Note: the PDK is modified. The flow below ran on ASAP7 with modified .lib files, in which the cells' delays, pin capacitances and power were randomly rescaled. The results are therefore not those of the original ASAP7. The other PDK files (.lef, .gds, wire RC) are unchanged.

<file path="src/rtl/seq_pkg.sv">
// Shared definitions for the colour-sequence playback stage: FSM states,
// colour codes and sizing constants used by the player and its timer.
package seq_pkg;

    typedef enum logic [1:0] {
        IDLE = 2'd0,
        ON   = 2'd1,
        OFF  = 2'd2,
        DONE = 2'd3
    } state_t;

    localparam int COLOUR_W  = 2;
    localparam int MAX_STEPS = 16;
    localparam int STEP_W    = 4;
    localparam int LEN_W     = 5;
    localparam int DATA_W    = COLOUR_W * MAX_STEPS;

    // Colour codes as packed in the pattern word (shared with the input decoder)
    localparam logic [COLOUR_W-1:0] RED    = 2'd0;
    localparam logic [COLOUR_W-1:0] GREEN  = 2'd1;
    localparam logic [COLOUR_W-1:0] BLUE   = 2'd2;
    localparam logic [COLOUR_W-1:0] YELLOW = 2'd3;

    // Requested lengths above the pattern capacity play the whole pattern
    function automatic logic [LEN_W-1:0] clamp_len(input logic [LEN_W-1:0] len);
        return (len > LEN_W'(MAX_STEPS)) ? LEN_W'(MAX_STEPS) : len;
    endfunction

endpackage

</file>
<file path="src/rtl/seq_timer.sv">
// Down-counter used to time the lit and dark phases of each step.
// A load overrides counting; the count parks at zero until reloaded.
module seq_timer #(
    parameter int CNT_W = 24
) (
    input  logic             clk,
    input  logic             rst_SEQ,
    input  logic             i_en,
    input  logic             i_load,
    input  logic [CNT_W-1:0] i_load_val,
    output logic             o_zero
);

    logic [CNT_W-1:0] r_count;

    // Load has priority; otherwise count down while enabled, stopping at zero
    always_ff @(posedge clk) begin
        if (rst_SEQ) begin
            r_count <= '0;
        end else if (i_load) begin
            r_count <= i_load_val;
        end else if (i_en && (r_count != '0)) begin
            r_count <= r_count - CNT_W'(1);
        end
    end

    assign o_zero = (r_count == '0);

endmodule

</file>
<file path="src/rtl/seq_player.sv">
// Plays the first seq_len 2-bit colours of a snapshotted pattern word on the
// LED driver, each lit for ON_CYCLES then dark for OFF_CYCLES, and pulses
// done after the last gap. Outputs are registered from the state register,
// so they trail the state by one cycle, except that abort darkens them at
// the same edge that returns the FSM to IDLE.
module seq_player
    import seq_pkg::*;
#(
    parameter int ON_CYCLES  = 1000,
    parameter int OFF_CYCLES = 500,
    parameter int CNT_W      = 24
) (
    input  logic                clk,
    input  logic                rst_SEQ,
    input  logic                start,
    input  logic                abort,
    input  logic [LEN_W-1:0]    seq_len,
    input  logic [DATA_W-1:0]   seq_data,
    output logic                led_on,
    output logic [COLOUR_W-1:0] led_colour,
    output logic [STEP_W-1:0]   step_idx,
    output logic                busy,
    output logic                done
);

    localparam logic [CNT_W-1:0] ON_LOAD  = CNT_W'(ON_CYCLES - 1);
    localparam logic [CNT_W-1:0] OFF_LOAD = CNT_W'(OFF_CYCLES - 1);

    // FSM state and snapshots
    state_t              r_state;
    logic [DATA_W-1:0]   r_data;
    logic [LEN_W-1:0]    r_len;
    logic [STEP_W-1:0]   r_step;

    // Registered outputs
    logic                r_led_on;
    logic [COLOUR_W-1:0] r_led_colour;
    logic [STEP_W-1:0]   r_step_idx;
    logic                r_busy;
    logic                r_done;

    // Combinational helpers
    logic [LEN_W-1:0]    w_len_clamped;
    logic                w_running;
    logic                w_abort_run;
    logic                w_last;
    logic [COLOUR_W-1:0] w_colour;
    logic                w_timer_zero;
    logic                w_timer_load;
    logic [CNT_W-1:0]    w_timer_val;

    assign w_len_clamped = clamp_len(seq_len);
    assign w_running     = (r_state == ON) || (r_state == OFF);
    assign w_abort_run   = abort && w_running;
    assign w_last        = ({1'b0, r_step} == (r_len - LEN_W'(1)));
    assign w_colour      = r_data[{r_step, 1'b0} +: COLOUR_W];

    seq_timer #(
        .CNT_W (CNT_W)
    ) u_timer (
        .clk        (clk),
        .rst_SEQ    (rst_SEQ),
        .i_en       (w_running),
        .i_load     (w_timer_load),
        .i_load_val (w_timer_val),
        .o_zero     (w_timer_zero)
    );

    // Timer reload requests, aligned with the FSM transitions below
    always_comb begin
        w_timer_load = 1'b0;
        w_timer_val  = '0;
        case (r_state)
            IDLE: begin
                if (start && (w_len_clamped != '0)) begin
                    w_timer_load = 1'b1;
                    w_timer_val  = ON_LOAD;
                end
            end
            ON: begin
                if (abort) begin
                    w_timer_load = 1'b1;
                    w_timer_val  = '0;
                end else if (w_timer_zero) begin
                    w_timer_load = 1'b1;
                    w_timer_val  = OFF_LOAD;
                end
            end
            OFF: begin
                if (abort) begin
                    w_timer_load = 1'b1;
                    w_timer_val  = '0;
                end else if (w_timer_zero && !w_last) begin
                    w_timer_load = 1'b1;
                    w_timer_val  = ON_LOAD;
                end
            end
            default: begin
                w_timer_load = 1'b0;
                w_timer_val  = '0;
            end
        endcase
    end

    // Playback FSM with snapshots and registered LED/status outputs
    always_ff @(posedge clk) begin
        if (rst_SEQ) begin
            r_state      <= IDLE;
            r_data       <= '0;
            r_len        <= '0;
            r_step       <= '0;
            r_led_on     <= 1'b0;
            r_led_colour <= '0;
            r_step_idx   <= '0;
            r_busy       <= 1'b0;
            r_done       <= 1'b0;
        end else begin
            r_led_on     <= (r_state == ON) && !abort;
            r_led_colour <= ((r_state == ON) && !abort) ? w_colour : '0;
            r_step_idx   <= r_step;
            r_busy       <= (r_state != IDLE) && !w_abort_run;
            r_done       <= (r_state == DONE);

            case (r_state)
                IDLE: begin
                    if (start) begin
                        r_data  <= seq_data;
                        r_len   <= w_len_clamped;
                        r_step  <= '0;
                        r_state <= (w_len_clamped == '0) ? DONE : ON;
                    end
                end
                ON: begin
                    if (abort) begin
                        r_state <= IDLE;
                    end else if (w_timer_zero) begin
                        r_state <= OFF;
                    end
                end
                OFF: begin
                    if (abort) begin
                        r_state <= IDLE;
                    end else if (w_timer_zero) begin
                        if (w_last) begin
                            r_state <= DONE;
                        end else begin
                            r_step  <= r_step + STEP_W'(1);
                            r_state <= ON;
                        end
                    end
                end
                DONE: begin
                    r_state <= IDLE;
                end
                default: begin
                    r_state <= IDLE;
                end
            endcase
        end
    end

    assign led_on     = r_led_on;
    assign led_colour = r_led_colour;
    assign step_idx   = r_step_idx;
    assign busy       = r_busy;
    assign done       = r_done;

endmodule

</file>
<file path="config.mk">
export PLATFORM = asap7
export DESIGN_NAME = seq_player
export DESIGN_NICKNAME = d
export VERILOG_FILES = /design/src/rtl/seq_pkg.sv /design/src/rtl/seq_timer.sv /design/src/rtl/seq_player.sv
export SDC_FILE = /design/constraint.sdc
export NUM_CORES = 1
export LEC_CHECK = 0
export BC_NLDM_LIB_FILES = /design/modified/asap7sc7p5t_AO_RVT_FF_nldm_211120.lib /design/modified/asap7sc7p5t_INVBUF_RVT_FF_nldm_220122.lib /design/modified/asap7sc7p5t_OA_RVT_FF_nldm_211120.lib /design/modified/asap7sc7p5t_SIMPLE_RVT_FF_nldm_211120.lib /design/modified/asap7sc7p5t_SEQ_RVT_FF_nldm_220123.lib
export CAP_MARGIN = 20
export CELL_PAD_IN_SITES_DETAIL_PLACEMENT = 0
export CELL_PAD_IN_SITES_GLOBAL_PLACEMENT = 2
export CORE_MARGIN = 1
export CORE_UTILIZATION = 37
export CORNER = BC
export CTS_CLUSTER_DIAMETER = 5
export DETAILED_ROUTE_END_ITERATION = 10
export DONT_BUFFER_PORTS = 1
export GPL_TIMING_DRIVEN = 0
export HOLD_SLACK_MARGIN = 12.0
export PLACE_DENSITY = 0.84
export SKIP_CTS_REPAIR_TIMING = 1
export SYNTH_ARGS = -nofsm -noshare
export SYNTH_HDL_FRONTEND = slang
export SYNTH_SLANG_ARGS = --single-unit
</file>
<file path="constraint.sdc">
# times in ps, capacitances in fF
create_clock -name clk -period 210 [get_ports clk]
set_clock_uncertainty 15 [all_clocks]
set_input_delay 21 -clock clk [delete_from_list [all_inputs] [get_ports clk]]
set_output_delay 21 -clock clk [all_outputs]
set_load 5 [all_outputs]
</file>
<file path="asap7_excerpts/config.mk">
# Some lines of asap7/config.mk
# A value set with ?= is a default, which the design's own settings replace.
export DONT_USE_CELLS          = *x1p*_ASAP7* *xp*_ASAP7*
export DONT_USE_CELLS          += SDF* ICG*
export IO_PLACER_H             ?= M4
export IO_PLACER_V             ?= M5
export MIN_ROUTING_LAYER       ?= M2
export MIN_CLK_ROUTING_LAYER   ?= M4
export MAX_ROUTING_LAYER       ?= M7
</file>
<file path="asap7_excerpts/tech.lef">
# Some lines of asap7/lef/asap7_tech_1x_201209.lef
LAYER M2
  TYPE ROUTING ;
  DIRECTION HORIZONTAL ;
  WIDTH 0.018 ;
  PITCH 0.045 0.036 ;
END M2
LAYER M3
  TYPE ROUTING ;
  DIRECTION VERTICAL ;
  PITCH 0.036 ;
  WIDTH 0.018 ;
END M3
LAYER M4
  TYPE ROUTING ;
  DIRECTION HORIZONTAL ;
  PITCH 0.048 ;
  WIDTH 0.024 ;
END M4
LAYER M5
  TYPE ROUTING ;
  DIRECTION VERTICAL ;
  PITCH 0.048 ;
  WIDTH 0.024 ;
END M5
LAYER M6
  TYPE ROUTING ;
  DIRECTION HORIZONTAL ;
  PITCH 0.064 ;
  WIDTH 0.032 ;
END M6
LAYER M7
  TYPE ROUTING ;
  DIRECTION VERTICAL ;
  PITCH 0.064 ;
  WIDTH 0.032 ;
  TYPE ROUTING ;
  DIRECTION VERTICAL ;
END M7
# Some lines of asap7/lef/asap7sc7p5t_28_R_1x_220121a.lef
SITE asap7sc7p5t
  CLASS CORE ;
  SIZE 0.054 BY 0.270 ;
END asap7sc7p5t
</file>
<file path="asap7_excerpts/setRC.tcl">
# Some lines of asap7/setRC.tcl
# Resistance in kohm and capacitance in fF, per um of wire. Final timing uses extracted values instead.
set_layer_rc -layer M2 -resistance 4.62311E-02 -capacitance 1.84542E-01
set_layer_rc -layer M3 -resistance 3.63251E-02 -capacitance 1.53955E-01
set_layer_rc -layer M4 -resistance 2.03083E-02 -capacitance 1.89434E-01
set_layer_rc -layer M5 -resistance 1.93005E-02 -capacitance 1.71593E-01
set_layer_rc -layer M6 -resistance 1.18619E-02 -capacitance 1.76146E-01
set_layer_rc -layer M7 -resistance 1.25311E-02 -capacitance 1.47030E-01
set_wire_rc -signal -resistance 3.23151E-02 -capacitance 1.73323E-01
set_wire_rc -clock -resistance 5.13971E-02 -capacitance 1.44549E-01
</file>
<file path="asap7_excerpts/modified/cells.lib">
/* Modified .lib (not the original ASAP7 values) */
/* Excerpt of the modified library that the flow read. It holds, for a selection of cell families,
   the type with the most total area after synthesis (run 1). It also covers part of the worst setup
   path after synthesis (run 1). Some of that path's arcs have their delay table, with only the
   index points near the path's slews and loads. Where several tables fit an arc's edges, the
   slowest sets its delay; tables that set no delay on this path are left out. Further tables are
   examples, with their first few index points only. Units and nominal conditions, the same in each
   file, are given once. Other cells, attributes and tables are omitted. */
/* /design/modified/asap7sc7p5t_AO_RVT_FF_nldm_211120.lib (modified) */
library (asap7sc7p5t_AO_RVT_FF_nldm_211120) {
  delay_model : table_lookup;
  capacitive_load_unit (1,ff);
  leakage_power_unit : "1pW";
  time_unit : "1ps";
  voltage_unit : "1V";
  input_threshold_pct_fall : 50;
  input_threshold_pct_rise : 50;
  nom_voltage : 0.77;
  output_threshold_pct_fall : 50;
  output_threshold_pct_rise : 50;
  slew_lower_threshold_pct_fall : 10;
  slew_lower_threshold_pct_rise : 10;
  slew_upper_threshold_pct_fall : 90;
  slew_upper_threshold_pct_rise : 90;
  lu_table_template (delay_template_7x7_x1) {
    variable_1 : input_net_transition;
    variable_2 : total_output_net_capacitance;
  }
  cell (AO21x1_ASAP7_75t_R) {
    area : 0.08748;
    leakage_power () {
      value : 100.879;
    }
    pin (Y) {
      direction : output;
      function : "(A1 * A2) + (B)";
      timing () {
        related_pin : "A1";
        timing_sense : positive_unate;
        timing_type : combinational;
        cell_rise (delay_template_7x7_x1) {
          index_1 ("5, 10, 20");
          index_2 ("0.72, 1.44, 2.88");
          values ( \
            "11.4441, 13.5553, 17.3368", \
            "12.259, 14.3736, 18.1501", \
            "13.6081, 15.7615, 19.5781" \
          );
        }
      }
    }
    pin (A1) {
      direction : input;
      capacitance : 0.613808;
    }
    pin (A2) {
      direction : input;
      capacitance : 0.627831;
    }
    pin (B) {
      direction : input;
      capacitance : 0.628118;
    }
  }
}
/* /design/modified/asap7sc7p5t_INVBUF_RVT_FF_nldm_220122.lib (modified) */
library (asap7sc7p5t_INVBUF_RVT_FF_nldm_211120) {
  lu_table_template (delay_template_7x7_x1) {
    variable_1 : input_net_transition;
    variable_2 : total_output_net_capacitance;
  }
  cell (BUFx2_ASAP7_75t_R) {
    area : 0.0729;
    leakage_power () {
      value : 98.2858;
    }
    pin (Y) {
      direction : output;
      function : "A";
      timing () {
        related_pin : "A";
        timing_sense : positive_unate;
        timing_type : combinational;
        cell_rise (delay_template_7x7_x1) {
          index_1 ("5, 10");
          index_2 ("1.44, 2.88, 5.76");
          values ( \
            "11.4214, 13.4798, 17.1297", \
            "12.7938, 14.8469, 18.4991" \
          );
        }
      }
    }
    pin (A) {
      direction : input;
      capacitance : 0.507797;
    }
  }
  cell (INVx1_ASAP7_75t_R) {
    area : 0.04374;
    leakage_power () {
      value : 33.5947;
    }
    pin (Y) {
      direction : output;
      function : "!A";
      timing () {
        related_pin : "A";
        timing_sense : negative_unate;
        timing_type : combinational;
        cell_rise (delay_template_7x7_x1) {
          index_1 ("5, 10");
          index_2 ("0.72, 1.44");
          values ( \
            "4.11845, 5.68443", \
            "5.29046, 7.01793" \
          );
        }
      }
    }
    pin (A) {
      direction : input;
      capacitance : 0.683716;
    }
  }
}
/* /design/modified/asap7sc7p5t_OA_RVT_FF_nldm_211120.lib (modified) */
library (asap7sc7p5t_OA_RVT_FF_nldm_211120) {
  lu_table_template (delay_template_7x7_x1) {
    variable_1 : input_net_transition;
    variable_2 : total_output_net_capacitance;
  }
  power_lut_template (power_template_7x7_x1) {
    variable_1 : input_transition_time;
    variable_2 : total_output_net_capacitance;
  }
  cell (OA211x2_ASAP7_75t_R) {
    area : 0.11664;
    leakage_power () {
      value : 125.252;
    }
    pin (Y) {
      direction : output;
      function : "(A1 * B * C) + (A2 * B * C)";
      timing () {
        related_pin : "A1";
        timing_sense : positive_unate;
        timing_type : combinational;
        cell_rise (delay_template_7x7_x1) {
          index_1 ("5, 10");
          index_2 ("1.44, 2.88");
          values ( \
            "22.0693, 25.3576", \
            "23.6877, 26.8669" \
          );
        }
      }
      internal_power () {
        related_pin : "C";
        when : "(!A1 * A2 * B)";
        rise_power (power_template_7x7_x1) {
          index_1 ("5, 10, 20");
          index_2 ("1.44, 2.88, 5.76");
          values ( \
            "0.239452, 0.245712, 0.255347", \
            "0.237232, 0.24328, 0.252997", \
            "0.234476, 0.239585, 0.242565" \
          );
        }
      }
    }
    pin (A1) {
      direction : input;
      capacitance : 0.470814;
    }
    pin (A2) {
      direction : input;
      capacitance : 0.496265;
    }
    pin (B) {
      direction : input;
      capacitance : 0.380205;
    }
    pin (C) {
      direction : input;
      capacitance : 0.389117;
    }
  }
}
/* /design/modified/asap7sc7p5t_SIMPLE_RVT_FF_nldm_211120.lib (modified) */
library (asap7sc7p5t_SIMPLE_RVT_FF_nldm_250407) {
  lu_table_template (delay_template_7x7) {
    variable_1 : input_net_transition;
    variable_2 : total_output_net_capacitance;
  }
  power_lut_template (power_template_7x7) {
    variable_1 : input_transition_time;
    variable_2 : total_output_net_capacitance;
  }
  cell (AND2x2_ASAP7_75t_R) {
    area : 0.08748;
    pin (Y) {
      direction : output;
      function : "(A * B)";
      timing () {
        related_pin : "A";
        timing_sense : positive_unate;
        timing_type : combinational;
        cell_rise (delay_template_7x7) {
          index_1 ("10, 20");
          index_2 ("1.44, 2.88, 5.76");
          values ( \
            "15.0128, 17.4203, 21.5717", \
            "16.6892, 19.1095, 23.2732" \
          );
        }
      }
      timing () {
        related_pin : "B";
        timing_sense : positive_unate;
        timing_type : combinational;
        cell_rise (delay_template_7x7) {
          index_1 ("10, 20, 40");
          index_2 ("1.44, 2.88");
          values ( \
            "15.3671, 17.7676", \
            "17.927, 20.3263", \
            "21.312, 23.7597" \
          );
        }
      }
    }
    pin (A) {
      direction : input;
      capacitance : 0.588148;
    }
    pin (B) {
      direction : input;
      capacitance : 0.600091;
    }
  }
  cell (AND3x1_ASAP7_75t_R) {
    area : 0.08748;
    cell_leakage_power : 63.1927;
    leakage_power () {
      value : 63.1927;
    }
    pin (Y) {
      direction : output;
      function : "(A * B * C)";
    }
    pin (A) {
      direction : input;
      capacitance : 0.679455;
    }
    pin (B) {
      direction : input;
      capacitance : 0.636945;
    }
    pin (C) {
      direction : input;
      capacitance : 0.671234;
    }
  }
  cell (AND4x1_ASAP7_75t_R) {
    area : 0.10206;
    pin (Y) {
      direction : output;
      function : "(A * B * C * D)";
      timing () {
        related_pin : "D";
        timing_sense : positive_unate;
        timing_type : combinational;
        cell_rise (delay_template_7x7) {
          index_1 ("5, 10");
          index_2 ("0.72, 1.44, 2.88");
          values ( \
            "20.6791, 23.4507, 28.0991", \
            "21.2521, 24.0211, 28.6637" \
          );
        }
      }
    }
    pin (A) {
      direction : input;
      capacitance : 0.683894;
    }
    pin (B) {
      direction : input;
      capacitance : 0.638413;
    }
    pin (C) {
      direction : input;
      capacitance : 0.636595;
    }
    pin (D) {
      direction : input;
      capacitance : 0.655258;
    }
  }
  cell (AND4x2_ASAP7_75t_R) {
    area : 0.11664;
    pin (Y) {
      direction : output;
      function : "(A * B * C * D)";
      timing () {
        related_pin : "A";
        timing_sense : positive_unate;
        timing_type : combinational;
        cell_rise (delay_template_7x7) {
          index_1 ("10, 20, 40");
          index_2 ("1.44, 2.88, 5.76");
          values ( \
            "24.0177, 27.1592, 32.2717", \
            "26.5491, 29.6845, 34.7883", \
            "31.1996, 34.381, 39.5244" \
          );
        }
      }
      timing () {
        related_pin : "C";
        timing_sense : positive_unate;
        timing_type : combinational;
        cell_rise (delay_template_7x7) {
          index_1 ("10, 20");
          index_2 ("2.88, 5.76, 11.52");
          values ( \
            "28.8336, 33.945, 42.5655", \
            "30.222, 35.3299, 43.9517" \
          );
        }
      }
    }
    pin (A) {
      direction : input;
      capacitance : 0.683122;
    }
    pin (B) {
      direction : input;
      capacitance : 0.638188;
    }
    pin (C) {
      direction : input;
      capacitance : 0.635822;
    }
    pin (D) {
      direction : input;
      capacitance : 0.654262;
    }
  }
  cell (MAJx2_ASAP7_75t_R) {
    area : 0.13122;
    cell_leakage_power : 165.479;
    leakage_power () {
      value : 165.479;
    }
    pin (Y) {
      direction : output;
      function : "(A * B) + (A * C) + (B * C)";
      timing () {
        related_pin : "A";
        timing_sense : positive_unate;
        timing_type : combinational;
        cell_rise (delay_template_7x7) {
          index_1 ("5, 10");
          index_2 ("1.44, 2.88");
          values ( \
            "19.0902, 22.0437", \
            "20.7494, 23.6983" \
          );
        }
      }
    }
    pin (A) {
      direction : input;
      capacitance : 0.495067;
    }
    pin (B) {
      direction : input;
      capacitance : 0.938025;
    }
    pin (C) {
      direction : input;
      capacitance : 0.807795;
    }
  }
  cell (NAND2x1_ASAP7_75t_R) {
    area : 0.08748;
    cell_leakage_power : 93.4692;
    leakage_power () {
      value : 93.4692;
    }
    pin (Y) {
      direction : output;
      function : "(!A) + (!B)";
      timing () {
        related_pin : "A";
        timing_sense : negative_unate;
        timing_type : combinational;
        cell_rise (delay_template_7x7) {
          index_1 ("5, 10");
          index_2 ("0.72, 1.44");
          values ( \
            "7.44474, 9.36691", \
            "9.01822, 10.9519" \
          );
        }
      }
      internal_power () {
        related_pin : "B";
        rise_power (power_template_7x7) {
          index_1 ("5, 10");
          index_2 ("0.72, 1.44");
          values ( \
            "0.357409, 0.390764", \
            "0.325978, 0.354917" \
          );
        }
      }
    }
    pin (A) {
      direction : input;
      capacitance : 0.992662;
    }
    pin (B) {
      direction : input;
      capacitance : 0.994106;
    }
  }
  cell (NOR2x1_ASAP7_75t_R) {
    area : 0.08748;
    cell_leakage_power : 57.7999;
    leakage_power () {
      value : 57.7999;
    }
    pin (Y) {
      direction : output;
      function : "(!A * !B)";
      timing () {
        related_pin : "A";
        timing_sense : negative_unate;
        timing_type : combinational;
        cell_rise (delay_template_7x7) {
          index_1 ("5, 10");
          index_2 ("0.72, 1.44");
          values ( \
            "5.01103, 6.40619", \
            "5.91112, 7.35081" \
          );
        }
      }
    }
    pin (A) {
      direction : input;
      capacitance : 0.838869;
    }
    pin (B) {
      direction : input;
      capacitance : 0.850226;
    }
  }
  cell (OR2x2_ASAP7_75t_R) {
    area : 0.08748;
    cell_leakage_power : 73.6913;
    leakage_power () {
      value : 73.6913;
    }
    pin (Y) {
      direction : output;
      function : "(A) + (B)";
      timing () {
        related_pin : "A";
        timing_sense : positive_unate;
        timing_type : combinational;
        cell_rise (delay_template_7x7) {
          index_1 ("5, 10");
          index_2 ("1.44, 2.88, 5.76");
          values ( \
            "16.1406, 18.8021, 23.4939", \
            "17.9042, 20.5588, 25.2593" \
          );
        }
      }
    }
    pin (A) {
      direction : input;
      capacitance : 0.470778;
    }
    pin (B) {
      direction : input;
      capacitance : 0.469074;
    }
  }
  cell (XNOR2x1_ASAP7_75t_R) {
    area : 0.17496;
    pin (Y) {
      direction : output;
      function : "(A * B) + (!A * !B)";
      timing () {
        related_pin : "B";
        timing_sense : positive_unate;
        timing_type : combinational;
        when : "A";
        cell_rise (delay_template_7x7) {
          index_1 ("10, 20, 40");
          index_2 ("0.72, 1.44");
          values ( \
            "20.1267, 22.0296", \
            "22.3997, 24.3228", \
            "25.766, 27.7258" \
          );
        }
      }
    }
    pin (A) {
      direction : input;
      capacitance : 1.27773;
    }
    pin (B) {
      direction : input;
      capacitance : 1.29142;
    }
  }
  cell (XNOR2x2_ASAP7_75t_R) {
    area : 0.16038;
    cell_leakage_power : 158.996;
    leakage_power () {
      value : 158.996;
    }
    pin (Y) {
      direction : output;
      function : "(A * B) + (!A * !B)";
    }
    pin (A) {
      direction : input;
      capacitance : 0.822502;
    }
    pin (B) {
      direction : input;
      capacitance : 0.770898;
    }
  }
}
/* /design/modified/asap7sc7p5t_SEQ_RVT_FF_nldm_220123.lib (modified) */
library (asap7sc7p5t_SEQ_RVT_FF_nldm_220123) {
  lu_table_template (delay_template_7x7) {
    variable_1 : input_net_transition;
    variable_2 : total_output_net_capacitance;
  }
  power_lut_template (passive_power_template_7x1) {
    variable_1 : input_transition_time;
  }
  cell (DFFHQNx1_ASAP7_75t_R) {
    area : 0.2916;
    leakage_power () {
      value : 150.698;
    }
    pin (QN) {
      direction : output;
      function : "IQN";
      timing () {
        related_pin : "CLK";
        timing_sense : non_unate;
        timing_type : rising_edge;
        cell_rise (delay_template_7x7) {
          index_1 ("5, 10");
          index_2 ("1.44, 2.88, 5.76, 11.52");
          values ( \
            "31.8941, 36.5783, 44.4186, 58.1427", \
            "33.2126, 37.9021, 45.76, 59.4954" \
          );
        }
      }
    }
    pin (CLK) {
      direction : input;
      capacitance : 0.53245;
      internal_power () {
        when : "(!D * !QN)";
        fall_power (passive_power_template_7x1) {
          index_1 ("5, 10, 20");
          values ( \
            "0.919722, 0.912298, 0.905691" \
          );
        }
      }
    }
    pin (D) {
      direction : input;
      capacitance : 0.633777;
    }
    ff (IQN,IQNN) {
      clocked_on : "CLK";
      next_state : "!D";
    }
  }
}
</file>
The following results are with the modified .lib, not the original.
### Word-level counts from Yosys, hierarchy flattened

Cells that the tools add are included.

| storage, ports and cells | value |
|---|---|
| memory bits (writable) | 0 |
| memories | 0 |
| output and inout port bits | 9 |
| flip-flop bits (word level) | 76 |
| bits in latches | 0 |
| word-level logic and storage cells | 76 |
| memory bits (read-only) | 0 |

| operators by class | value |
|---|---|
| divide/modulo/power cells | 0 |
| bitwise logic cells | 1 |
| add/sub/neg operators | 3 |
| reduce and logical (&&, ||, !) cells | 22 |
| order comparisons | 1 |
| multiplexer cells | 28 |
| equal/unequal tests | 10 |
| multiply operators | 0 |
| shift operators | 1 |

Operators by type and width:

| kind | number |
|---|---|
| one-hot mux 24 bit (3 select lines) | 1 |
| 2-to-1 mux 24 bit | 2 |
| variable part select 32 x 6 -> 2 bit | 1 |
| 2-to-1 mux 10 bit | 3 |
| logical NOT 24 bit | 1 |
| nonzero test 24 bit | 1 |
| subtractor 24 x 1 -> 24 bit, second input constant | 1 |
| 2-to-1 mux 9 bit | 2 |
| 2-to-1 mux 4 bit | 4 |
| 2-to-1 mux 2 bit | 7 |
| inequality test 2 bit, second input constant | 4 |
| one-hot mux 2 bit (4 select lines) | 1 |
| one-hot mux 4 bit (2 select lines) | 1 |
| logical AND 1 bit | 6 |
| inequality test 3 bit, second input constant | 2 |
| nonzero test 2 bit | 3 |
| equality test 4 x 5 -> 1 bit | 1 |
| greater-than comparator 5 bit, second input constant | 1 |
| logical NOT 5 bit | 1 |
| 2-to-1 mux 1 bit | 5 |
| 2-to-1 mux 5 bit | 1 |
| AND reduction 5 bit | 1 |
| nonzero test 5 bit | 1 |
| subtractor 5 x 1 -> 5 bit, second input constant | 1 |
| other kinds (11) | 14 |

### Logic depth before layout (Yosys ltp)

Gate-level depths: netlist (run 1).

| logic depth | value |
|---|---|
| depth in word-level cells | 8 |
| depth in mapped cells | 10 |

### Hierarchy

A second synthesis (run 1) with hierarchy kept.

| unflattened totals | value |
|---|---|
| cell total of the unflattened synthesis | 563 |
| area, all modules | 68.307 um^2 |

Modules (own cells, without submodules):

| module | area an instance (um^2) | cells each | times used |
|---|---|---|---|
| seq_player | 41.057 | 341 | 1 |
| seq_timer | 27.250 | 222 | 1 |

### Worst setup path after synthesis (run 1)

No wires, ideal clock.

| timing | value |
|---|---|
| kind | reg2reg |
| start | register u_timer.r_count[0] |
| end | register u_timer.r_count[22] |
| cell stages (with the launch flop) | 8 |
| data required time | 182.1 ps |
| library setup time | 12.9 ps |
| arrival | 200.8 ps |
| slack | -18.7 ps |
| period minus slack after synthesis | 228.7 ps |
| cells stage by stage | DFFHQNx1 -> AND4x2 -> AND2x2 -> AND4x2 -> AND2x2 -> AND4x1 -> XNOR2x1 -> AND2x2 |

| on the way | value |
|---|---|
| longest elaborated chain between the ends | 6 |
| elaborated cells between the ends (all ways) | 13 |
| classes of those cells | 1 x add/sub; 7 x mux; 5 x reduce/logical |

Ends and longest elaborated chain:

| what | RTL line | source |
|---|---|---|
| start: declaration | seq_timer.sv:14 | `logic [CNT_W-1:0] r_count;` |
| start signal: assignment | seq_timer.sv:21 | `r_count <= i_load_val;` |
| start signal: assignment | seq_timer.sv:23 | `r_count <= r_count - CNT_W'(1);` |
| branches (longest 6 deep; another with subtractor 24 x 1 -> 24 bit) | n/a |  |

Several ways; the timed one is not identified. The select of a mux whose other input is x is not followed.
A chain may end at the register's enable or synchronous reset.

### Worst setup path in the final report (run 1)

| timing | value |
|---|---|
| start | register u_timer.r_count[15] |
| end | register u_timer.r_count[14] |

| on the way | value |
|---|---|
| longest elaborated chain between the ends | 6 |
| elaborated cells between the ends (all ways) | 11 |
| classes of those cells | 6 x mux; 5 x reduce/logical |

Ends and longest elaborated chain:

| what | RTL line | source |
|---|---|---|
| logical NOT 24 bit | seq_timer.sv:27 | `assign o_zero = (r_count == '0);` |
| logical AND 1 bit | seq_player.sv:93 | `end else if (w_timer_zero && !w_last) begin` |
| 2-to-1 mux 1 bit | seq_player.sv:93 |  |
| 2-to-1 mux 1 bit | seq_player.sv:90 | `if (abort) begin` |
| one-hot mux 1 bit (3 select lines) | seq_player.sv:73 | `case (r_state)` |
| 2-to-1 mux 24 bit or nonzero test 2 bit (tied branches) | n/a |  |

Several ways; a longest one is shown, not always the timed one.

### Use of the excerpt's cells after synthesis (run 1)

Cells by type:

| cell | number | area (um^2) |
|---|---|---|
| DFFHQNx1 | 76 | 22.162 |
| OA211x2 | 50 | 5.832 |
| NAND2x1 | 45 | 3.937 |
| BUFx2 | 53 | 3.864 |
| AND3x1 | 31 | 2.712 |
| INVx1 | 53 | 2.318 |
| XNOR2x2 | 14 | 2.245 |
| AO21x1 | 21 | 1.837 |
| AND2x2 | 18 | 1.575 |
| NOR2x1 | 16 | 1.400 |
| AND4x1 | 13 | 1.327 |
| OR2x2 | 15 | 1.312 |
| AND4x2 | 3 | 0.350 |
| XNOR2x1 | 1 | 0.175 |
| MAJx2 | 1 | 0.131 |
| other types (22) | 69 | 8.500 |
| all cells | 479 | 59.676 |

### Worst setup path after synthesis (run 1), arc by arc

No wires, ideal clock.

| start of the path | value |
|---|---|
| kind | reg2reg |
| clock arrival at the launching flip-flop | 0.0 ps |

Arc by arc:

| cell | pins | edge in and out | input slew (ps) | fanout | output load (fF) | cell delay (ps) |
|---|---|---|---|---|---|---|
| DFFHQNx1 | CLK -> QN | rise -> rise | 0.0 | 5 | 3.56 | 37.1 |
| AND4x2 | A -> Y | rise -> rise | 25.5 | 6 | 4.17 | 33.3 |
| AND2x2 | A -> Y | rise -> rise | 19.7 | 3 | 3.87 | 20.5 |
| AND4x2 | C -> Y | rise -> rise | 15.0 | 7 | 4.51 | 32.4 |
| AND2x2 | B -> Y | rise -> rise | 20.7 | 2 | 1.43 | 18.0 |
| AND4x1 | D -> Y | rise -> rise | 8.3 | 1 | 1.28 | 23.2 |
| XNOR2x1 | B -> Y | rise -> rise | 13.4 | 1 | 0.60 | 20.6 |
| AND2x2 | B -> Y | rise -> rise | 16.5 | 1 | 0.63 | 15.7 |

| end of the path | value |
|---|---|
| arrival | 200.8 ps |
| data required time | 182.1 ps |
| slack | -18.7 ps |

The following results are with the modified .lib, not the original.
==> results.md, run 1 <==
* Status: finished with violations
* Failing checks: setup timing
* Starting density of the core at 0.3802
* Pin slew with the least headroom to its limit at 49.22 ps
* H-tree Lvls at 3
* Skew-Pair Late Insertion Delay at around 42 ps
* Final setup viols at 28
* Buf/Inv on CP at 0
* Pint at 0.001272 W
* TritonCTS Sinks at 76
* Dpl cell area at 62.58 µm²
* Mapped Cells at around 480
* Worst EP required at 230 ps
* Area Growth Syn to Fin at 27.17%
* RePlAce Congestion at 0.5325
* Max Clock Freq at 4336 MHz
* NetSw at 0.0004732 W
* Routed Antenna Nets at 0
* CTS clk-pin slew, worst paths at 16 ps
* Die Ht at 14.70 µm
* Hold Fails Final Rpt at 0
* Share of layout cells above drive strength 1 at 0.5526
* Max-cap viol count at 0
* Setup total negative slack at -412.1 ps
* #FFs+latches synth at 76
* Slew Limit Fails at 0
* DR iter-0 viols at 62
* Core footprint at 156.9 µm²
* First-pass GRT wire length at roughly 1.9 mm
* Hold Path Class: in2reg
* Tcrit/Tclk final at 1.098
* # rows at 46
* CTS buffer count at 9
* Utilization after layout at 0.4836
* Aggregate global-route resource usage at 0.07120
* CTS Root Cell: BUFx4
* Vias in the first global route at 3910
* Routed wire length at 1.307 mm
* Synthesized cell area at roughly 60 µm²
* Boundary pin count at 50
* Logic pwr share at 0.322
* Vias at 4694
* Unrepaired setup endpoints after global routing: true
* IO Port Bufs at 0
* Max transition margin at 0.8462
* Drt pass-1 iters at 4
* Cells along the critical path: AND4x2 > AND3x4 > NAND3x2 > OA222x2 > OA21x2 > AND2x2 > OA21x2
* Clock power frac at 0.213
* Post-route cell area at 75.89 µm²
* CP Data Arrival Time at 251 ps
* Min cycle time layout at 230.6 ps
* Switch share at 0.2710
* Max VDD drop at 5472 µV
* Synth warn at 1
* Critical path startpoint category: register
* Unique masters post-synth at 37
* Pwr Density at roughly 23000 nW/µm²
* Most common cell on crit path: OA21x2
* Wire per inst at 1.793 µm
* Max FO, Critical Path at 8
* Die extent in x at 14.70 µm
* Crit path largest cell delay at 39 ps
* Ant diodes at 0
* CTS Buffer Depth at 2
* DR vias/cell at 6.439
* Fin nets at 673
* Worst hold slack at ~14 ps
* DP Wirelength at 866.3 µm
* Post-synthesis net count at 520
* Pleak at 55.61 nW
* Worst Setup Slack, final at -20.63 ps
* Residual DRC at 0
* CTS tree: built
* Crit path max-delay family: simple AND/OR/NAND/NOR gates
* Register area share after synthesis at 0.3714
* CP endpoint kind: register
* DIE AREA at between 200 and 250 µm²
* Critical path type: reg2reg
* M2 wire length at 599 µm
* DR WL M3 at roughly 600 µm
* Mapped Avg Cell Area at 0.1246 µm²
* Slowest CP cell: DFFHQNx1
* Grt ovf at 0
* Pin count of the biggest net entering global routing at 14
* Sequential share of power at 0.465
* M4 wire length at 79 µm
==> final timing paths <==
| kind | from | endpoint | slack (ps) | cells past startpoint |
|---|---|---|---|---|
| worst max-delay path | u_timer.r_count[15]$_SDFFE_PP0P_ | u_timer.r_count[14]$_SDFFE_PP0P_ | -21 | 7 |
| worst min register to register | u_timer.r_count[23]$_SDFFE_PP0P_ | u_timer.r_count[23]$_SDFFE_PP0P_ | 25 | 2 |
| worst max register to register | u_timer.r_count[15]$_SDFFE_PP0P_ | u_timer.r_count[14]$_SDFFE_PP0P_ | -21 | 7 |
| worst min-delay path | abort | r_state[0]$_SDFFE_PP0P_ | 14 | 5 |
==> metrics by stage <==
stage	power, W	worst slack, ps	cells
2_1_floorplan	0.001227	-15.91	479
3_3_place_gp	0.001265	-28.29	571
5_1_grt	0.001791	-24.47	729
6_report	0.001746	-20.63	729
3_5_place_dp	0.001269	-29.94	571
4_1_cts	0.001622	-28.42	587
==> synth_stat cells <==
library cell	number	share of area
NAND3x2	1	0.0049
XNOR2x2	14	0.038
BUFx3	3	0.0044
OR5x1	1	0.0020
BUFx6f	3	0.0073
AO32x1	7	0.014
AO22x2	1	0.0024
OAI21x1	2	0.0039
MAJx2	1	0.0022
AND3x1	31	0.045
AND2x2	18	0.026
OA21x2	15	0.026
OA31x2	1	0.0037
AOI211x1	4	0.012
XNOR2x1	1	0.0029
AO21x1	21	0.031
NAND2x1	45	0.066
AND4x2	3	0.0059
AOI21x1	5	0.0098
BUFx2	53	0.065
NOR3x1	1	0.0027
AND5x1	1	0.0020
OA211x2	50	0.098
XOR2x2	1	0.0027
INVx1	53	0.039
OA222x2	1	0.0029
AOI221x1	1	0.0034
XOR2x1	2	0.0059
NOR2x1	16	0.023
NAND3x1	1	0.0027
AND2x4	1	0.0024
DFFHQNx1	76	0.37
OR2x2	15	0.022
BUFx4f	3	0.0059
OR3x1	13	0.019
AND3x4	1	0.0034
AND4x1	13	0.022
==> power by group through the flow <==
stage | clock, W | sequential, W | combinational (W)
after floorplan | 0 | 0.000832 | 0.000394
after global placement | 0 | 0.000836 | 0.000428
after detailed placement | 0 | 0.000837 | 0.000432
after CTS | 0.000375 | 0.000813 | 0.000434
after global routing | 0.000390 | 0.000814 | 0.000587
final | 0.000372 | 0.000811 | 0.000563
==> registers in the layout, indices dropped and copies added, names as in the netlist, 2 cells and up <==
| register | flops |
|---|---|
| u_timer.r_count | 24 |
| step_idx | 4 |
| r_step | 4 |
| r_len | 5 |
| r_state | 2 |
| r_data | 32 |
| led_colour | 2 |
==> layout by cell type (no fill, tap or decap), types with 2 or more instances in the layout <==
master	n
DFFHQNx2	3
XOR2x1	2
DFFHQNx1	73
AND2x2	15
AND4x1	11
NOR2x1	15
INVx2	3
AOI211x1	4
AND4x2	5
OR2x2	14
NAND2x1	45
AO32x1	7
BUFx6f	12
AO21x1	20
INVx5	2
AND2x4	4
BUFx3	42
BUFx4f	4
OA21x2	15
AND3x1	30
OAI21x1	2
BUFx4	9
XNOR2x2	14
INVx1	52
AOI21x1	5
OA211x2	50
BUFx2	147
OR3x1	13
==> worst register-to-register path, stage delays in order (launching register included) <==
cell      delay, ps
DFFHQNx1         39
AND4x2           20
AND3x4           22
NAND3x2          18
OA222x2          34
OA21x2           29
AND2x2           27
OA21x2           22
==> cell families after synthesis <==
| family | count (synthesis) | share of synthesized area |
|---|---|---|
| xor gates and xnor gates | 18 | 0.04911 |
| AOI/OAI and AO/OA | 108 | 0.2057 |
| buffers and inverters | 115 | 0.1212 |
| and+or+nand+nor | 161 | 0.2504 |
| DFF | 76 | 0.3714 |
| adders and majority gates | 1 | 0.002199 |
==> layout make-up <==
cell class	instances	area, µm²
flip-flops and latches	76	22.21
fillers	843	81.05
clock buffers	10	1.035
inverters	53	2.347
well taps	92	2.683
plain buffers	60	5.205
clock inverters	6	0.4666
repair buffers	144	11.28
multi-input cells	288	30.66
==> routing by layer <==
metal  GRT usage  vias up  part of all wire
M1             -     1896                 -
M2        0.1811     2554              0.46
M7             0        -                 0
M5       0.02715        0             0.032
M3        0.1211      204              0.45
M4       0.02159       40             0.060
M6             0        0                 0
Power figures use the tool's default switching activity.
==> run 2, diff against run 1 <==
--- a/config.mk
+++ b/config.mk
@@ -5,19 +5,21 @@
 export SDC_FILE = /design/constraint.sdc
 export NUM_CORES = 1
 export LEC_CHECK = 0
+export ABC_AREA = 1
 export BC_NLDM_LIB_FILES = /design/modified/asap7sc7p5t_AO_RVT_FF_nldm_211120.lib /design/modified/asap7sc7p5t_INVBUF_RVT_FF_nldm_220122.lib /design/modified/asap7sc7p5t_OA_RVT_FF_nldm_211120.lib /design/modified/asap7sc7p5t_SIMPLE_RVT_FF_nldm_211120.lib /design/modified/asap7sc7p5t_SEQ_RVT_FF_nldm_220123.lib
 export CAP_MARGIN = 20
 export CELL_PAD_IN_SITES_DETAIL_PLACEMENT = 0
 export CELL_PAD_IN_SITES_GLOBAL_PLACEMENT = 2
 export CORE_MARGIN = 1
-export CORE_UTILIZATION = 37
+export CORE_UTILIZATION = 38
 export CORNER = BC
+export CTS_BUF_LIST = BUFx4_ASAP7_75t_R
 export CTS_CLUSTER_DIAMETER = 5
 export DETAILED_ROUTE_END_ITERATION = 10
 export DONT_BUFFER_PORTS = 1
 export GPL_TIMING_DRIVEN = 0
 export HOLD_SLACK_MARGIN = 12.0
-export PLACE_DENSITY = 0.84
+export PLACE_DENSITY = 0.87
 export SKIP_CTS_REPAIR_TIMING = 1
 export SYNTH_ARGS = -nofsm -noshare
 export SYNTH_HDL_FRONTEND = slang
The following results are with the modified .lib, not the original.
==> run 2 against run 1 <==
Net effect: the flow finishes with violations (hold timing); sequential share of layout area fell by 2.2 points; final cell count rose by 11%; combinational power rose to 3.1 times the previous value; total power rose by 85%; sequential power rose by 33%; largest power group is now combinational logic; setup slack improved by 27 ps.
==> results.md, run 2 <==
* Post-synthesis net count at 587 (+13%)
* Hold Path Class: in2reg
* CTS Buffer Depth at 2 (unchanged)
* Failing checks: hold timing
* Commonest non-fill, non-tap cell in the layout: BUFx2
* Post-synth top area cell: DFFHQNx1
* Slew Limit Fails at 0 (unchanged)
* Wire per inst at 1.710 µm (-4.6%)
* Most frequent cells in the layout: 155 x BUFx2, 120 x NOR2x1, 82 x INVx1, 74 x DFFHQNx1, 52 x OA21x2
* Ant diodes at 0 (unchanged)
* TritonCTS Sinks at 76 (unchanged)
* CP Data Arrival Time at 224 ps (-27 ps)
* Pwr Density at 39420 nW/µm² (+71%)
* Hold path endpoint: r_data[4]$_SDFFE_PP0P_
* DR vias/cell at 6.073 (-5.7%)
* Most flops, register: r_data
* H-tree Lvls at 3 (unchanged)
* Status: finished with violations
* Utilization after layout at 0.4814 (-0.002160)
* Critical path type: reg2reg
* Max-cap viol count at 0 (unchanged)
* Ys async rst share at 0 (unchanged)
* Routed Antenna Nets at 0 (unchanged)
* Top post-synthesis cells by area: DFFHQNx1 34%, NOR2x1 16%, OA21x2 8.0%
* #FFs+latches synth at 76 (unchanged)
* Starting density of the core at 0.3880 (+0.007782)
* Fin nets at 746 (+11%)
* Yosys top cell area share at 0.3358 (-0.03553)
* DP Wirelength at 931.3 µm (+7.5%)
* Synth cell count leaders: 121 x NOR2x1, 85 x INVx1, 76 x DFFHQNx1, 52 x OA21x2, 43 x AOI21x1
* Hold Path Stages at 2 (-3)
* Share of layout cells above drive strength 1 at 0.3873 (-0.1653)
* Unique masters post-synth at 27 (-27%)
* Aggregate global-route resource usage at 0.06859 (-0.002609)
* Reg2reg path depth at 10 (+3)
* DR iter-0 viols at 74 (+19%)
* R2R Setup Slk at 7 ps (+27 ps)
* Most frequent cell after synthesis: NOR2x1
* Max FO, Critical Path at 10 (+2)
* Tcrit/Tclk final at 0.9679 (-0.1303)
* Worst Min Path Start: seq_data[4]
* R2R Path End: u_timer.r_count[1]$_SDFFE_PP0P_
* RePlAce Congestion at 0.5315 (-0.19%)
* Synthesized cell area at 65.99 µm² (+11%)
* Skew-Pair Late Insertion Delay at 43 ps (about the same)
* Pleak at 52.95 nW (-4.8%)
* CTS buffer count at 9 (unchanged)
* Vias in the first global route at 4038 (+3.3%)
* Die extent in x at 15.18 µm (+3.3%)
* IO Port Bufs at 0 (unchanged)
* Hold Fails Final Rpt at 13 (+13)
* Max VDD drop at 8170 µV (+49%)
* Mapped Cells at 546 (+14%)
* Residual DRC at 0 (unchanged)
* Fill count at 838 (-0.59%)
* Worst EP required at 231 ps (about the same)
* Synth Flop Type: DFFHQNx1
* First-pass GRT wire length at 1.972 mm (+1.9%)
* Boundary pin count at 50 (unchanged)
* Synth warn at 1 (unchanged)
* Area Growth Syn to Fin at 24.06%
* CP endpoint kind: register
* Max transition margin at 0.8487 (+0.002531)
* Grt ovf at 0 (unchanged)
* CTS tree: built
* DIE AREA at 230.3 µm² (+6.6%)
* Pin slew with the least headroom to its limit at 48.41 ps (-0.8098 ps)
* Final setup viols at 0 (-100%)
* Worst hold slack at -21.73 ps (-35.43 ps)
* Die Ht at 15.18 µm (+3.3%)
* Max Clock Freq at 4920 MHz (+13%)
* Critical path startpoint category: register
* Core footprint at 170.1 µm² (+8.4%)
* # rows at 48 (+4.3%)
* Vias at 4895 (+4.3%)
* CTS clk-pin slew, worst paths at 20 ps (+4 ps)
* Min cycle time layout at 203.3 ps (-27.37 ps)
* CTS Root Cell: BUFx4
* Drt pass-1 iters at 4 (unchanged)
* Largest regs: r_data x32, u_timer.r_count x24, r_len x5
* Register area share after synthesis at 0.3358 (-0.03553)
* Pin count of the biggest net entering global routing at 16 (+2)
* Routed wire length at 1.378 mm (+5.4%)
* R2r startpoint: u_timer.r_count[17]$_SDFFE_PP0P_
* Number of flip-flops in the largest register at 32 (unchanged)
* Mapped Avg Cell Area at 0.1209 µm² (-3.0%)
[run 2: cell count changes after synthesis, moves of 12 or more]
| cell | delta |
|---|---|
| NOR3x1 | +27 |
| NOR2x1 | +105 |
| OA211x2 | -48 |
| BUFx2 | -33 |
| OR2x2 | -15 |
| OR3x1 | -13 |
| AND4x1 | -13 |
| INVx1 | +32 |
| XNOR2x2 | -12 |
| AOI21x1 | +38 |
| AND2x2 | -13 |
| AND3x1 | -20 |
| OA21x2 | +37 |
[run 2: kinds of logic (layout without fill, tap and decap cells)]
group	after synthesis	in the layout	share of synthesized area
DFF	76	76	0.3358
xor gates and xnor gates	13	13	0.03160
and+or+nand+nor	209	209	0.3171
AOI/OAI and AO/OA	136	136	0.2282
buffers and inverters	112	276	0.08727
[run 2: report_power, final]
group	total (W)	internal (W)	switching (W)	leakage, nW
clock network	0.000406	0.000166	0.000240	1.40
logic	0.00174	0.000862	0.000882	39.1
registers	0.00108	0.000980	0.0000976	12.4
[run 2: metrics by stage]
step,worst slack (ps),area (µm²),power (W),setup TNS [ps],std cells
after floorplan,-3.075,66.06,0.002428,-6.596,546
after global placement,-28.48,68.86,0.002555,-477.2,642
after detailed placement,-29.85,68.86,0.002567,-499.2,642
after CTS,-26.95,70.70,0.002955,-432.4,658
after global routing,-0.08044,81.87,0.003340,-0.08044,806
final,6.732,81.87,0.003227,0,806
[run 2: layout make-up]
class	count	area [µm²]	area share
Buffer	24	1.866	0.02280
Clock buffer	9	0.9185	0.01122
Clock inverter	7	0.9185	0.01122
Inverter	88	3.951	0.04826
Multi-Input combinational cell	358	38.19	0.4664
Sequential cell	76	22.19	0.2711
Tap cell	96	2.799	0.03419
Timing Repair Buffer	148	11.04	0.1348
[run 2: worst max-delay path, stage by stage, from the launching register on]
cell and delay, ps:
DFFHQNx2 45, NAND2x1 16, NOR2x1 10, NAND2x1 18, NOR3x1 13, NAND3x1 16
NOR2x2 12, NOR3x2 13, BUFx6f 18, NOR3x1 9, NOR2x1 6
[run 2: layer usage]
| metal | vias up | part of all wire | wire length [µm] | global-route usage |
|---|---|---|---|---|
| M2 | 2618 | 0.41 | 563 | 0.1561 |
| M7 | - | 0 | 0 | 0 |
| M6 | 0 | 0 | 0 | 0 |
| M4 | 41 | 0.058 | 80 | 0.02708 |
| M3 | 183 | 0.50 | 688 | 0.1258 |
| M5 | 0 | 0.033 | 45 | 0.02801 |
| M1 | 2053 | - | - | - |
[run 2: worst max path at each step]
stage | slack [ps] | end | from
final | 7 | u_timer.r_count[1]$_SDFFE_PP0P_ | u_timer.r_count[17]$_SDFFE_PP0P_
after CTS | -27 | u_timer.r_count[8]$_SDFFE_PP0P_ | u_timer.r_count[0]$_SDFFE_PP0P_
after detailed placement | -30 | u_timer.r_count[8]$_SDFFE_PP0P_ | u_timer.r_count[0]$_SDFFE_PP0P_
after global placement | -28 | u_timer.r_count[8]$_SDFFE_PP0P_ | u_timer.r_count[0]$_SDFFE_PP0P_
after global routing | -0.08 | u_timer.r_count[6]$_SDFFE_PP0P_ | u_timer.r_count[0]$_SDFFE_PP0P_
after floorplan | -3 | u_timer.r_count[8]$_SDFFE_PP0P_ | u_timer.r_count[0]$_SDFFE_PP0P_
==> run 3, diff against run 2 <==
--- a/config.mk
+++ b/config.mk
@@ -11,15 +11,15 @@
 export CELL_PAD_IN_SITES_DETAIL_PLACEMENT = 0
 export CELL_PAD_IN_SITES_GLOBAL_PLACEMENT = 2
 export CORE_MARGIN = 1
-export CORE_UTILIZATION = 38
+export CORE_UTILIZATION = 37
 export CORNER = BC
-export CTS_BUF_LIST = BUFx4_ASAP7_75t_R
+export CTS_BUF_LIST = BUFx8_ASAP7_75t_R BUFx16f_ASAP7_75t_R
 export CTS_CLUSTER_DIAMETER = 5
 export DETAILED_ROUTE_END_ITERATION = 10
 export DONT_BUFFER_PORTS = 1
 export GPL_TIMING_DRIVEN = 0
 export HOLD_SLACK_MARGIN = 12.0
-export PLACE_DENSITY = 0.87
+export PLACE_DENSITY = 0.85
 export SKIP_CTS_REPAIR_TIMING = 1
 export SYNTH_ARGS = -nofsm -noshare
 export SYNTH_HDL_FRONTEND = slang
The following results are with the modified .lib, not the original.
==> run 3 against run 2 <==
Net effect: the run still ends with hold timing unresolved; maximum frequency increased by 0.99%; via count increased by 1.0%; combinational power increased by 6%; die area increased by 2.3%; global-route usage about the same; wire length increased by 1.8%; clock power increased by 28%; core utilization decreased by 0.48 points; largest power group unchanged.
==> results.md, run 3 (synthesis gave the netlist of run 2 again) <==
* Status: finished with violations
* Failing checks: hold timing
* Skew-Pair Late Insertion Delay at 38 ps (-5 ps)
* Grt ovf at 0 (unchanged)
* Vias at 4944 (+1.0%)
* Reg2reg path depth at 13 (+3)
* Vias in the first global route at 4164 (+3.1%)
* Cells along the critical path: NAND2x1 > NOR2x1 > NAND2x2 > NOR2x2 > AOI21x1 > BUFx3 > INVx2 > NOR2x1 > AOI21x1 > BUFx2 > AOI21x1 > BUFx2 > NOR2x1
* CTS Buffer Depth at 2 (unchanged)
* CTS tree: built
* Pin slew with the least headroom to its limit at 49.88 ps (+1.471 ps)
* Hold Fails Final Rpt at 10 (-3)
* Drt pass-1 iters at 3 (-1)
* Tcrit/Tclk final at 0.9585 (-0.009464)
* DP Wirelength at 956.7 µm (+2.7%)
* Most flops, register: r_data
* Largest regs: r_data x32, u_timer.r_count x24, r_len x5
* Core footprint at 175.7 µm² (+3.3%)
* H-tree Lvls at 3 (unchanged)
* Max-cap viol count at 0 (unchanged)
* DIE AREA at 235.7 µm² (+2.3%)
* Setup WS pre-CTS at -29.74 ps (+0.1094 ps)
* Most frequent cells in the layout: 156 x BUFx2, 120 x NOR2x1, 82 x INVx1, 74 x DFFHQNx1, 52 x OA21x2
* Pin count of the biggest net entering global routing at 16 (unchanged)
* CTS buffer count at 9 (unchanged)
* R2r startpoint: u_timer.r_count[5]$_SDFFE_PP0P_
* Critical path startpoint category: register
* Hold path endpoint: r_data[26]$_SDFFE_PP0P_
* Worst Min Path Start: seq_data[26]
* Worst hold slack at -3.098 ps (+18.63 ps)
* R2R Setup Slk at 9 ps (+2 ps)
* CTS Root Cell: BUFx8
* M4 wire length at 78 µm (-2.5%)
* Die extent in x at 15.35 µm (+1.2%)
* # rows at 49 (+2.1%)
* IO Port Bufs at 0 (unchanged)
* Pwr Density at 41130 nW/µm² (+4.3%)
* CTS clk-pin slew, worst paths at 13 ps (-7 ps)
* Final setup viols at 0 (unchanged)
* Hold Path Class: in2reg
* Routed Antenna Nets at 0 (unchanged)
* Fin nets at 757 (+1.5%)
* Crit path max-delay family: simple AND/OR/NAND/NOR gates
* Max VDD drop at 10080 µV (+23%)
* Residual DRC at 0 (unchanged)
* Worst EP required at 229 ps (about the same)
* CP Data Arrival Time at 221 ps (-3 ps)
* Boundary pin count at 50 (unchanged)
* Die Ht at 15.35 µm (+1.2%)
* Routed wire length at 1.403 mm (+1.8%)
* M2 wire length at 566 µm (+0.53%)
* Slowest CP cell: DFFHQNx1
* DR iter-0 viols at 77 (+4.1%)
* Max transition margin at 0.8441 (-0.004597)
* Pleak at 54.68 nW (+3.3%)
* TritonCTS Sinks at 76 (unchanged)
* Worst Setup Slack, final at 8.720 ps (+1.987 ps)
* DR WL M3 at 718 µm (+4.4%)
* DR vias/cell at 6.037 (-0.60%)
* Max FO, Critical Path at 6 (-4)
* Buf/Inv on CP at 4 (+3)
* Area Growth Syn to Fin at 26.93%
* Number of flip-flops in the largest register at 32 (unchanged)
* Ant diodes at 0 (unchanged)
* Starting density of the core at 0.3755 (-0.01255)
* Setup total negative slack at 0 ps (unchanged)
* Critical path type: reg2reg
* Max Clock Freq at 4968 MHz (+0.99%)
* Hold Path Stages at 3 (+1)
* Aggregate global-route resource usage at 0.06887 (+0.0002793)
* Share of layout cells above drive strength 1 at 0.3981 (+0.01073)
* Min cycle time layout at 201.3 ps (-1.987 ps)
* Commonest non-fill, non-tap cell in the layout: BUFx2
* Crit path largest cell delay at 42 ps (-3 ps)
* Slew Limit Fails at 0 (unchanged)
* RePlAce Congestion at 0.5414 (+1.9%)
* First-pass GRT wire length at 2.014 mm (+2.1%)
* Wire per inst at 1.713 µm (+0.20%)
* R2R Path End: r_state[0]$_SDFFE_PP0P_
* CP endpoint kind: register
run 3: cell count changes in the layout (fill, tap and decap cells not counted), sizes merged:
cell,change
CKINVDC,+1
INV,-1
BUF,+11
run 3: through the flow:
stage,util,instances,total power (W),instance area (µm²)
after floorplan,-,546,0.002428,66.06
after global placement,0.3922,644,0.002555,68.92
after detailed placement,0.3922,644,0.002569,68.92
after CTS,0.4076,660,0.003081,71.63
after global routing,0.4766,819,0.003562,83.76
final,0.4766,819,0.003445,83.76
run 3: power breakdown:
part / switching (W) / internal, W
clock network: 0.000246 / 0.000275
registers: 0.0000949 / 0.000986
logic: 0.000901 / 0.000943
run 3: area by class of cell:
class                      count  area (µm²)
clock buffer                   9       1.575
sequential                    76       22.19
buffer                        24       1.881
inverter                      88       3.966
multi-input combinational    358       38.24
tap                           98       2.858
clock inverter                 7       1.137
timing repair buffer         159       11.91
fill                         883       91.99
run 3: per-layer routing:
layer  GRT usage  share of wire  up-vias
M2        0.1562           0.40     2655
M7             0              0        -
M1             -              -     2075
M4       0.02522          0.056       48
M6             0              0        0
M5       0.02445          0.029        0
M3        0.1312           0.51      166
run 3: worst max path at each step:
stage,start,to,depth (start not counted)
after floorplan,u_timer.r_count[0]$_SDFFE_PP0P_,u_timer.r_count[8]$_SDFFE_PP0P_,10
after global placement,u_timer.r_count[0]$_SDFFE_PP0P_,u_timer.r_count[9]$_SDFFE_PP0P_,10
after detailed placement,u_timer.r_count[0]$_SDFFE_PP0P_,u_timer.r_count[9]$_SDFFE_PP0P_,10
after CTS,u_timer.r_count[0]$_SDFFE_PP0P_,u_timer.r_count[9]$_SDFFE_PP0P_,10
after global routing,u_timer.r_count[3]$_SDFFE_PP0P_,r_state[0]$_SDFFE_PP0P_,13
final,u_timer.r_count[5]$_SDFFE_PP0P_,r_state[0]$_SDFFE_PP0P_,13
run 3: tightest hold or removal path, delay by kind of cell:
kind | cells | cell delay, ps
buf+inv | 2 | 20
compound gates | 1 | 17
